===== config.mk =====
export PLATFORM = asap7
export DESIGN_NAME = axi4mm_wr_arbiter
export DESIGN_NICKNAME = d
export VERILOG_FILES = /design/src/rtl/axi4mm_pkg.sv /design/src/rtl/axi4mm_wr_arbiter_rr_priority_pick.sv /design/src/rtl/axi4mm_wr_arbiter.sv
export SDC_FILE = /design/constraint.sdc
export NUM_CORES = 1
export LEC_CHECK = 0
export BUFFER_PORTS_ARGS = -buffer_cell BUFx2_ASAP7_75t_R
export CELL_PAD_IN_SITES_DETAIL_PLACEMENT = 1
export CELL_PAD_IN_SITES_GLOBAL_PLACEMENT = 2
export CORE_ASPECT_RATIO = 0.9
export CORE_UTILIZATION = 23
export CORNER = BC
export DETAILED_ROUTE_END_ITERATION = 8
export GPL_ROUTABILITY_DRIVEN = 1
export PLACE_DENSITY = 0.95
export SLEW_MARGIN = 20
export SYNTH_ARGS = -nofsm -noshare
export SYNTH_HDL_FRONTEND = slang
export SYNTH_HIERARCHICAL = 1
export SYNTH_MINIMUM_KEEP_SIZE = 0
export SYNTH_SLANG_ARGS = --single-unit

===== constraint.sdc =====
# times in ps, capacitances in fF
create_clock -name aclk -period 545 [get_ports aclk]
set_clock_uncertainty 5 [all_clocks]
set_input_delay 81.75 -clock aclk [delete_from_list [all_inputs] [get_ports aclk]]
set_output_delay 81.75 -clock aclk [all_outputs]
set_load 1 [all_outputs]

===== src/rtl/axi4mm_pkg.sv =====
// Shared AXI4 memory-mapped encodings and arbiter state type, reused by the
// read-side and write-side arbiters.
package axi4mm_pkg;

   typedef enum logic [1:0] {
      FIXED = 2'b00,
      INCR  = 2'b01,
      WRAP  = 2'b10
   } axi_burst_e;

   typedef enum logic [1:0] {
      OKAY   = 2'b00,
      EXOKAY = 2'b01,
      SLVERR = 2'b10,
      DECERR = 2'b11
   } axi_resp_e;

   typedef enum logic [1:0] {
      IDLE,
      ADDR,
      DATA,
      RESP
   } arb_state_e;

endpackage


===== src/rtl/axi4mm_wr_arbiter_rr_priority_pick.sv =====
// Round-robin pick: first set request at or above ptr_i, wrapping, as a
// one-hot vector plus its index. Pure combinational.
module rr_priority_pick
   import axi4mm_pkg::*;
#(
   parameter int NUM_REQ = 2,
   parameter int IDX_W   = 1
) (
   input  logic [NUM_REQ-1:0] req_i,
   input  logic [IDX_W-1:0]   ptr_i,
   output logic [NUM_REQ-1:0] pick_o,
   output logic [IDX_W-1:0]   idx_o
);

   logic [IDX_W-1:0] k;
   logic             found;

   always_comb begin
      pick_o = '0;
      idx_o  = '0;
      found  = 1'b0;
      k      = '0;
      for (int unsigned i = 0; i < NUM_REQ; i++) begin
         k = IDX_W'((32'(ptr_i) + i) % NUM_REQ);
         if (!found && req_i[k]) begin
            pick_o[k] = 1'b1;
            idx_o     = k;
            found     = 1'b1;
         end
      end
   end

endmodule


===== src/rtl/axi4mm_wr_arbiter.sv =====
// Round-robin arbiter sharing one AXI4 write port (AW/W/B) between NUM_REQ
// requesters, one transaction at a time, with beat-count and B-ID checking.
module axi4mm_wr_arbiter
   import axi4mm_pkg::*;
#(
   parameter int NUM_REQ = 2,
   parameter int ADDR_W  = 20,
   parameter int DATA_W  = 32,
   parameter int LEN_W   = 8,
   parameter int ID_W    = 3
) (
   input  logic                         aclk,
   input  logic                         aresetn,
   input  logic [NUM_REQ-1:0]           s_awvalid,
   output logic [NUM_REQ-1:0]           s_awready,
   input  logic [NUM_REQ*ADDR_W-1:0]    s_awaddr,
   input  logic [NUM_REQ*LEN_W-1:0]     s_awlen,
   input  logic [NUM_REQ*3-1:0]         s_awsize,
   input  logic [NUM_REQ*2-1:0]         s_awburst,
   input  logic [NUM_REQ*DATA_W-1:0]    s_wdata,
   input  logic [NUM_REQ*DATA_W/8-1:0]  s_wstrb,
   input  logic [NUM_REQ-1:0]           s_wlast,
   input  logic [NUM_REQ-1:0]           s_wvalid,
   output logic [NUM_REQ-1:0]           s_wready,
   output logic [1:0]                   s_bresp,
   output logic [NUM_REQ-1:0]           s_bvalid,
   input  logic [NUM_REQ-1:0]           s_bready,
   output logic                         m_awvalid,
   input  logic                         m_awready,
   output logic [ID_W-1:0]              m_awid,
   output logic [ADDR_W-1:0]            m_awaddr,
   output logic [LEN_W-1:0]             m_awlen,
   output logic [2:0]                   m_awsize,
   output logic [1:0]                   m_awburst,
   output logic [DATA_W-1:0]            m_wdata,
   output logic [DATA_W/8-1:0]          m_wstrb,
   output logic                         m_wlast,
   output logic                         m_wvalid,
   input  logic                         m_wready,
   input  logic [ID_W-1:0]              m_bid,
   input  logic [1:0]                   m_bresp,
   input  logic                         m_bvalid,
   output logic                         m_bready,
   output logic [NUM_REQ-1:0]           grant,
   output logic                         busy,
   output logic                         prot_err
);

   localparam int IDX_W  = (NUM_REQ > 1) ? $clog2(NUM_REQ) : 1;
   localparam int STRB_W = DATA_W / 8;

   arb_state_e         state_q;
   logic [NUM_REQ-1:0] grant_q;
   logic [IDX_W-1:0]   g_q;
   logic [IDX_W-1:0]   rr_ptr_q;
   logic [LEN_W-1:0]   beat_cnt_q;
   logic [LEN_W-1:0]   len_q;
   logic               prot_err_q;

   logic [NUM_REQ-1:0] pick;
   logic [IDX_W-1:0]   pick_idx;
   logic [IDX_W-1:0]   next_ptr;
   logic               aw_hs;
   logic               w_hs;
   logic               b_hs;

   rr_priority_pick #(
      .NUM_REQ (NUM_REQ),
      .IDX_W   (IDX_W)
   ) u_pick (
      .req_i  (s_awvalid),
      .ptr_i  (rr_ptr_q),
      .pick_o (pick),
      .idx_o  (pick_idx)
   );

   // Channels are only routed in their own phase; everything else reads as 0.
   always_comb begin
      s_awready = '0;
      s_wready  = '0;
      s_bvalid  = '0;
      s_bresp   = '0;
      m_awvalid = 1'b0;
      m_awid    = '0;
      m_awaddr  = '0;
      m_awlen   = '0;
      m_awsize  = '0;
      m_awburst = '0;
      m_wdata   = '0;
      m_wstrb   = '0;
      m_wlast   = 1'b0;
      m_wvalid  = 1'b0;
      m_bready  = 1'b0;
      case (state_q)
         ADDR: begin
            m_awvalid      = s_awvalid[g_q];
            s_awready[g_q] = m_awready;
            m_awid         = ID_W'(g_q);
            m_awaddr       = s_awaddr[g_q*ADDR_W +: ADDR_W];
            m_awlen        = s_awlen[g_q*LEN_W +: LEN_W];
            m_awsize       = s_awsize[g_q*3 +: 3];
            m_awburst      = s_awburst[g_q*2 +: 2];
         end
         DATA: begin
            m_wvalid      = s_wvalid[g_q];
            s_wready[g_q] = m_wready;
            m_wdata       = s_wdata[g_q*DATA_W +: DATA_W];
            m_wstrb       = s_wstrb[g_q*STRB_W +: STRB_W];
            m_wlast       = s_wlast[g_q];
         end
         RESP: begin
            s_bvalid[g_q] = m_bvalid;
            m_bready      = s_bready[g_q];
            s_bresp       = m_bresp;
         end
         default: ;
      endcase
   end

   assign aw_hs    = m_awvalid & m_awready;
   assign w_hs     = m_wvalid & m_wready;
   assign b_hs     = m_bvalid & m_bready;
   assign next_ptr = (g_q == IDX_W'(NUM_REQ - 1)) ? '0 : g_q + 1'b1;

   always_ff @(posedge aclk or negedge aresetn) begin
      if (!aresetn) begin
         state_q    <= IDLE;
         grant_q    <= '0;
         g_q        <= '0;
         rr_ptr_q   <= '0;
         beat_cnt_q <= '0;
         len_q      <= '0;
         prot_err_q <= 1'b0;
      end else begin
         prot_err_q <= 1'b0;
         case (state_q)
            IDLE: begin
               if (|s_awvalid) begin
                  grant_q <= pick;
                  g_q     <= pick_idx;
                  state_q <= ADDR;
               end
            end
            ADDR: begin
               if (aw_hs) begin
                  len_q      <= m_awlen;
                  beat_cnt_q <= '0;
                  state_q    <= DATA;
               end
            end
            DATA: begin
               if (w_hs) begin
                  beat_cnt_q <= beat_cnt_q + 1'b1;
                  // Flags both early wlast and a missing wlast on the final beat.
                  if (m_wlast != (beat_cnt_q == len_q)) prot_err_q <= 1'b1;
                  if (m_wlast) state_q <= RESP;
               end
            end
            RESP: begin
               if (b_hs) begin
                  if (m_bid != ID_W'(g_q)) prot_err_q <= 1'b1;
                  rr_ptr_q <= next_ptr;
                  grant_q  <= '0;
                  state_q  <= IDLE;
               end
            end
            default: state_q <= IDLE;
         endcase
      end
   end

   assign grant    = grant_q;
   assign busy     = (state_q != IDLE);
   assign prot_err = prot_err_q;

endmodule


# After elaboration in Yosys (flattened, before gate mapping)
# Cells that the tools add are included.
op_classes:
  shift: 6
  mul: 2
  bitwise_logic: 7
  mux: 55
  n_eq_ne: 11
  n_reduce_logical: 16
  n_lt_le_gt_ge: 6
  add_sub_neg: 3
op_table:
  columns: ["op", "n"]
  rows:
  - ["$shiftx A64 B7 Y32", 1]
  - ["$shiftx A40 B7 Y20", 1]
  - ["$mux W32", 1]
  - ["$mux W1", 28]
  - ["$mux W2", 13]
  - ["$mux W8", 3]
  - ["$mux W20", 1]
  - ["$pmux W8 S2", 1]
  - ["$shiftx A16 B5 Y8", 1]
  - ["$ne A2 B2 Y1 const B", 5]
  - ["$add A8 B1 Y8 const B", 1]
  - ["$eq A8 B8 Y1", 1]
  - ["$pmux W2 S4", 1]
  - ["$shiftx A8 B4 Y4", 1]
  - ["$and A2 B2 Y2", 3]
  - ["$lt A1 B2 Y1 const B", 3]
  - ["$reduce_and A2 Y1", 3]
  - ["$reduce_and A3 Y1", 2]
  - ["$reduce_bool A2 Y1", 3]
  - ["$shiftx A6 B4 Y3", 1]
  - ["$reduce_and A5 Y1", 1]
  - ["$eq A2 B2 Y1 const B", 2]
  - ["$logic_and A1 B1 Y1", 4]
  - ["$mul A1 B3 Y4 const B", 1]
  - ["17 further kinds", 24]
totals:
  wordCells: 113
  output_inout_bits: 88
  regBits: 23
  inputBits: 156

# Logic depth before layout (Yosys ltp)
# Gate-level depths: netlist of run 1.
logic_depth:
  ltp_word: 9
  mapped_depth: 7
  ltp_nobuf: 5

# Hierarchy
# Netlist of run 1, hierarchy kept.
by_module_without_submodules:
  columns: ["mod", "area_each_um2", "n_inst", "cells_per_inst", "seq_area_each_um2"]
  rows:
  - ["axi4mm_wr_arbiter", 36.567, 1, 317, 8.719]
  - ["rr_priority_pick", 0.350, 1, 4, 0.000]

# Worst setup path after synthesis of run 1
# Ideal clock, no wire load.
synth_timing:
  path_type: "reg2out"
  from: "reg g_q"
  to: "out m_wdata[13]"
  t_required_ps: 458.2
  arrival_ps: 140.6
  slack_ps: 317.6
  stages_incl_launch_ff: 6
  n_path_buf: 2
  cell_sequence: "DFFASRHQNx1 INVx1 BUFx2 BUFx2 AO21x1 AND2x2"
synth_between:
  elab_chain_cells: 2
synth_lines:
  columns: ["item", "line", "source"]
  rows:
  - ["from (decl)", "axi4mm_wr_arbiter.sv:54", "logic [IDX_W-1:0] g_q;"]
  - ["from (signal assigned)", "axi4mm_wr_arbiter.sv:140", "g_q <= pick_idx;"]
  - ["$shiftx A64 B7 Y32", "axi4mm_wr_arbiter.sv:107", "m_wdata = s_wdata[g_q*DATA_W +: DATA_W];"]
  - ["$mux W32", "axi4mm_wr_arbiter.sv:94", "case (state_q)"]
  - ["to (decl)", "axi4mm_wr_arbiter.sv:35", "output logic [DATA_W-1:0] m_wdata,"]
# No other way between the ends.

# Final worst setup path of run 1
layout_timing:
  from: "reg g_q"
  to: "out m_awlen[7]"
layout_between:
  elab_chain_cells: 2
layout_lines:
  columns: ["item", "line", "source"]
  rows:
  - ["$shiftx A16 B5 Y8", "axi4mm_wr_arbiter.sv:100", "m_awlen = s_awlen[g_q*LEN_W +: LEN_W];"]
  - ["$mux W8", "axi4mm_wr_arbiter.sv:94", null]
  - ["to (decl)", "axi4mm_wr_arbiter.sv:32", "output logic [LEN_W-1:0] m_awlen,"]
# No other way between the ends.

==> key figures, run 1 <==
Status
  – Status: complete, no violations

Detailed routing
  – DR vias/cell: 6.15
  – Total number of vias: 4008
  – WL M3: 564 um
  – WL M4: around 230 um
  – Starting DRT DRC Count: 74
  – Post-route ant nets: 0
  – M2 Wirelength: approximately 440 um
  – # DRC: 0
  – Final WL: 1350 um
  – WL/cell: 2.07 um
  – Pre-antenna DRT Iters: 2

Power and ir drop
  – Worst vdd ir: ~2.1 mV
  – Clk pwr share: a little under 6%
  – Switching part of the total power: around two fifths
  – Psw: ~0.00025 W
  – P_int: 0.000372 W
  – Flop pwr share: about a fifth
  – Pwr dens: 11100 nW/um^2
  – Logic pwr share: approximately 75%
  – Leak pwr: around 34 nW

Final layout
  – # nets final: 721
  – Ant. Diodes: 0
  – Share of cells above drive strength 1: about two thirds
  – Post-Route Utilization: a little over a third
  – Area growth from synthesis to layout: 52.9%

Timing
  – Max-slew violations: 0
  – Fmax: roughly 3000 MHz
  – Final worst-path cycle share: roughly 62%
  – Final WS setup: approximately 210 ps
  – Tightest Pin Transition: about 130 ps
  – RSZ-0062 raised after global routing: false
  – Finish-stage setup viols: 0
  – Setup TNS: 0 ps
  – Final hold vios: 0
  – WHS: 40.1 ps
  – Slew headroom: 59.0%
  – Tmin final: around 340 ps

Yosys
  – Commonest cells in the netlist: AND2x2 (88), AO21x1 (54), AO22x1 (29)
  – Post-synth ARST share: 100%
  – Register area share after synthesis: about a quarter
  – Commonest register cell after synthesis: DFFASRHQNx1
  – Mean Syn Cell Area: roughly 0.12 um^2
  – Dominant cell type by area after synthesis: DFFASRHQNx1
  – Post-synth cell types: 34
  – Cells after Synth: ~320
  – Most frequent cell after synthesis: AND2x2
  – Mapped cell area: ~37 um^2
  – Top area cells in the synthesized netlist: DFFASRHQNx1 (24%), AND2x2 (21%), AO21x1 (13%)
  – Synth Register Bits: 23
  – Top cell type's share of synthesized area: between 20% and 30%
  – YS warnings: 33

Global routing
  – Vias in the first global route: around 4.2k
  – GRT Total Usage: slightly above 7%
  – Final global-route overflow total: 0
  – Global-route wire length before repair: just over 2000 um
  – Pin count of the biggest net entering global routing: between 40 and 50

Clock tree
  – Post_cts resized: 0
  – CTS Buf Count: 3
  – Clock latency on the worst-skew pair: between 40 and 50 ps
  – Postcts setup bufs: 0
  – Clock Sinks: 23
  – Clock slew at reported path FFs: 20 ps
  – H-tree levels: 1
  – CTS tree: done
  – CTS Hold Buffers Added: 0
  – Clk buf depth: 2
  – Root Buffer: BUFx4

Place
  – Pre-CTS setup slack: between 200 and 250 ps
  – Post-DP HPWL: between 1000 and 1500 um
  – Input/output buffers: approximately 240
  – Routability cong.: around 0.58

Hold path
  – Hold Path Class: reg2reg

Floorplan
  – Die Footprint: 215 um^2
  – Die width: between 15 and 20 um
  – Row cnt: 44
  – I/O Pins: roughly 240
  – Initial Utilization: a little under a quarter
  – Die Span Y: 14.0 um
  – Core area: approximately 160 um^2

Worst setup path
  – Kind of critical path: reg2out
  – Nature of the critical path endpoint: primary output
  – WP data required: 458 ps
  – CP Launch Type: register
  – Crit-path max FO: 46
  – CP Data Arrival Time: 252 ps

Run
  – Max-cap viol count: 0
[per-stage QoR]
step | area (um^2) | std cells | total power [W]
floorplan | 37.9 | 344 | 0.000468
global placement | 56.1 | 648 | 0.000586
detailed placement | 56.1 | 648 | 0.000592
CTS | 56.5 | 652 | 0.000629
global route | 56.5 | 652 | 0.000652
finish | 56.5 | 652 | 0.000624
[cell usage in the layout (no fill, tap or decap), types with 2 or more instances in the layout]
cell         count
INVx1           15
NOR2x1           6
BUFx4            3
INVx2            2
AND2x4           2
TIEHIx1         23
OR4x1            3
AND4x1           2
OA21x2          12
AND3x1          10
AOI21x1          2
AO32x1           4
NAND2x1         11
OR3x1            3
OAI21x1          2
XOR2x2           8
AO22x2           4
AND2x2          88
OR2x2            4
TIELOx1          2
DFFASRHQNx1     23
BUFx2          241
AO22x1          29
AO21x1          54
BUFx3            2
[registers in the layout, summed over array words and instances (netlist names)]
name        cells
beat_cnt_q      8
g_q             1
grant           2
len_q           8
prot_err        1
rr_ptr_q        1
state_q         2
[cell type report]
cell class	count	area, um^2
fill	1074	101
clock inverter	1	0.0875
sequential	23	8.72
tie	25	1.09
clock buffer	3	0.306
timing repair buffer	243	17.7
tap	88	2.57
inverter	17	0.773
multi-input combinational	252	25.2
[cell families after synthesis]
group / synth area share [%]
buf+inv: 7.98
compound gates: 31.7
xor+xnor: 4.38
flops: 23.6
simple gates: 32.1
other cells: 0.237
[power groups by stage]
stage / sequential (W) / combinational (W) / clock [W]
floorplan: 0.000109 / 0.000360 / 0
global placement: 0.000121 / 0.000466 / 0
detailed placement: 0.000121 / 0.000471 / 0
CTS: 0.000119 / 0.000473 / 0.0000365
global route: 0.000121 / 0.000492 / 0.0000384
finish: 0.000119 / 0.000469 / 0.0000360
[worst max-delay path, cell delays in order (launching register included)]
cell and delay (ps):
DFFASRHQNx1 45, BUFx3 38, AND3x1 76, AO22x1 29
BUFx2 15
[per-layer routing]
layer	part of all wire [%]	track usage, %
M2	32	14.2
M3	42	13.6
M4	17	4.35
M5	8.6	3.46
M6	0	0
M7	0	0
[worst paths after layout]
kind,startpoint,to,slack (ps),cells past startpoint
max,g_q,m_awlen[7],207,4
min,beat_cnt_q[5],beat_cnt_q[5],40,1
max reg2reg,g_q,len_q[2],297,5
min reg2reg,beat_cnt_q[5],beat_cnt_q[5],40,1
max in group asynchronous,aresetn,beat_cnt_q[0],472,1
min in group asynchronous,aresetn,len_q[6],43,1
Note: power is estimated with default switching activity, not from simulation.
==> inputs of run 2 (changes only) <==
- CORE_UTILIZATION: 23 -> 19
- PLACE_DENSITY: 0.95 -> 0.88
- clock period: 545 -> 300 ps (I/O delays scaled with it)
==> run 2 against run 1 <==
Compared with the run above:
- core utilization shrank 5.7 points
- global-route usage shrank 0.69 points
- combinational power grew 86%
- routed wire length grew 5.8%
- register-to-register slack lost 220 ps
- largest power group unchanged
- setup slack lost 190 ps
- flip-flop and latch count is the same
- final area grew 0.98%
- clock-buffer cell count grew 1
==> key figures, run 2 (same netlist as run 1, synthesis figures left out) <==
Status
  – Status: complete, no violations (unchanged)

Detailed routing
  – DR vias/cell: 6.13 (was 6.15)
  – Final WL: 1430 um (was 1350 um)
  – Starting DRT DRC Count: 82 (was 74)
  – Pre-antenna DRT Iters: 3 (was 2)
  – # DRC: 0 (unchanged)
  – WL/cell: 2.15 um (was 2.07 um)
  – Total number of vias: 4056 (was 4008)
  – Post-route ant nets: 0 (unchanged)

Timing
  – Slew headroom: 62.2% (was 59.0%)
  – Setup TNS: 0 ps (unchanged)
  – Finish-stage setup viols: 0 (unchanged)
  – Final hold vios: 0 (unchanged)
  – Tightest Pin Transition: 121 ps (was 131 ps)
  – Final worst-path cycle share: 92.9%
  – Fmax: around 3600 MHz
  – RSZ-0062 raised after global routing: false (unchanged)
  – Max-slew violations: 0 (unchanged)
  – Tmin final: 279 ps

Run
  – Max-cap viol count: 0 (unchanged)

Floorplan
  – Row cnt: 48 (was 44)
  – Initial Utilization: 19.5% (was 23.4%)
  – Core area: 190 um^2 (was 158 um^2)
  – Die width: 16.7 um (was 15.4 um)
  – Die Footprint: 254 um^2 (was 215 um^2)
  – Die Span Y: 15.2 um (was 14.0 um)
  – I/O Pins: 244 (unchanged)

Worst setup path
  – CP Launch Type: register (unchanged)
  – Slowest stage delay, CP: 63 ps (was 76 ps)
  – Crit-path slowest cell: DFFASRHQNx1 (was AND3x1)
  – Crit-path max FO: 35 (was 46)
  – Nature of the critical path endpoint: primary output (unchanged)
  – Cell family with most CP delay: flip-flops (was simple AND/OR/NAND/NOR gates)
  – Worst path bufs/invs: 2 (unchanged)
  – WP data required: 250 ps (was 458 ps)
  – Kind of critical path: reg2out (unchanged)
  – CP Data Arrival Time: 229 ps (was 252 ps)
  – Reg2reg setup slack: 75 ps (was 297 ps)
  – Critical-path cell list: INVx2, AND3x2, AO22x1, BUFx2 (was BUFx3, AND3x1, AO22x1, BUFx2)

Clock tree
  – Clk buf depth: 2 (unchanged)
  – Postcts setup bufs: 0 (unchanged)
  – CTS Hold Buffers Added: 0 (unchanged)
  – Clock Sinks: 23 (unchanged)
  – Root Buffer: BUFx4 (unchanged)
  – Clock latency on the worst-skew pair: 40 ps (was 41 ps)
  – CTS tree: done (unchanged)
  – Clock slew at reported path FFs: 19 ps (was 20 ps)
  – CTS Buf Count: 3 (unchanged)
  – H-tree levels: 1 (unchanged)
  – Post_cts resized: 0 (unchanged)

Power and ir drop
  – Total power: 0.00116 W (was 0.000624 W)
  – Pwr dens: 20400 nW/um^2 (was 11100 nW/um^2)
  – Leak pwr: 34.1 nW (was 33.8 nW)
  – Worst vdd ir: 3.37 mV (was 2.11 mV)

Final layout
  – # nets final: 723 (was 721)
  – Commonest non-fill, non-tap cell in the layout: BUFx2 (unchanged)
  – Most frequent cells in the layout: BUFx2 (241), AND2x2 (88), AO21x1 (54) (unchanged)
  – Share of cells above drive strength 1: 66.1% (was 66.0%)
  – Ant. Diodes: 0 (unchanged)
  – Area growth from synthesis to layout: 54.4% (was 52.9%)
  – Largest regs: beat_cnt_q (8), len_q (8) (unchanged)

Global routing
  – Global-route wire length before repair: 2150 um (was 2020 um)
  – Final global-route overflow total: 0 (unchanged)
  – Vias in the first global route: 4228 (was 4172)
  – GRT Total Usage: 6.53% (was 7.22%)
  – Pin count of the biggest net entering global routing: 47 (unchanged)

Place
  – Routability cong.: 0.583 (was 0.579)
  – Post-DP HPWL: 1210 um (was 1160 um)
  – Input/output buffers: 241 (unchanged)

Hold path
  – Hold Path Class: in2async (was reg2reg)
run 2: changes by cell type in the layout (fill, tap and decap cells not counted), sizes merged:
cell	previous run	this run
BUF	246	249
INV	18	17
run 2: cell type report:
type	count	area, um^2
Sequential cell	23	8.72
Tie cell	25	1.09
Fill cell	1181	133
Tap cell	96	2.80
Multi-Input combinational cell	252	25.2
Inverter	17	0.773
Timing Repair Buffer	245	17.9
Clock buffer	4	0.539
run 2: power breakdown:
group | switching (W) | internal (W)
sequential | 0.0000452 | 0.000163
combinational | 0.000379 | 0.000491
clock | 0.0000372 | 0.0000466
total | 0.000461 | 0.000701
run 2: layer usage:
layer	vias to the layer above	track usage, %	wire [um]
M7	-	0	0
M6	2	0	0
M5	2	4.05	160
M4	143	3.81	202
M3	339	11.9	588
M2	2008	12.6	475
M1	1562	-	-
run 2: final timing paths:
kind | startpoint | to | cells past startpoint
worst min-delay path | aresetn | beat_cnt_q[7] | 1
min in group aclk | m_bvalid | prot_err | 2
worst max register to register | g_q | beat_cnt_q[2] | 6
max in group asynchronous | aresetn | state_q[1] | 1
worst min register to register | beat_cnt_q[5] | beat_cnt_q[5] | 1
worst max-delay path | state_q[0] | m_awlen[5] | 4
run 2: metrics by stage:
stage | cells | setup WS, ps | cell area [um^2] | hold WS, ps | util [%]
floorplan | 344 | 109 | 37.9 | 23.1 | -
global placement | 658 | 68.2 | 56.5 | 39.8 | 29.8
detailed placement | 658 | 65.2 | 56.5 | 40.3 | 29.8
CTS | 662 | 20.4 | 57.0 | 9.56 | 30.1
global route | 662 | 11.9 | 57.0 | 8.77 | 30.1
finish | 662 | 21.2 | 57.0 | 8.87 | 30.1
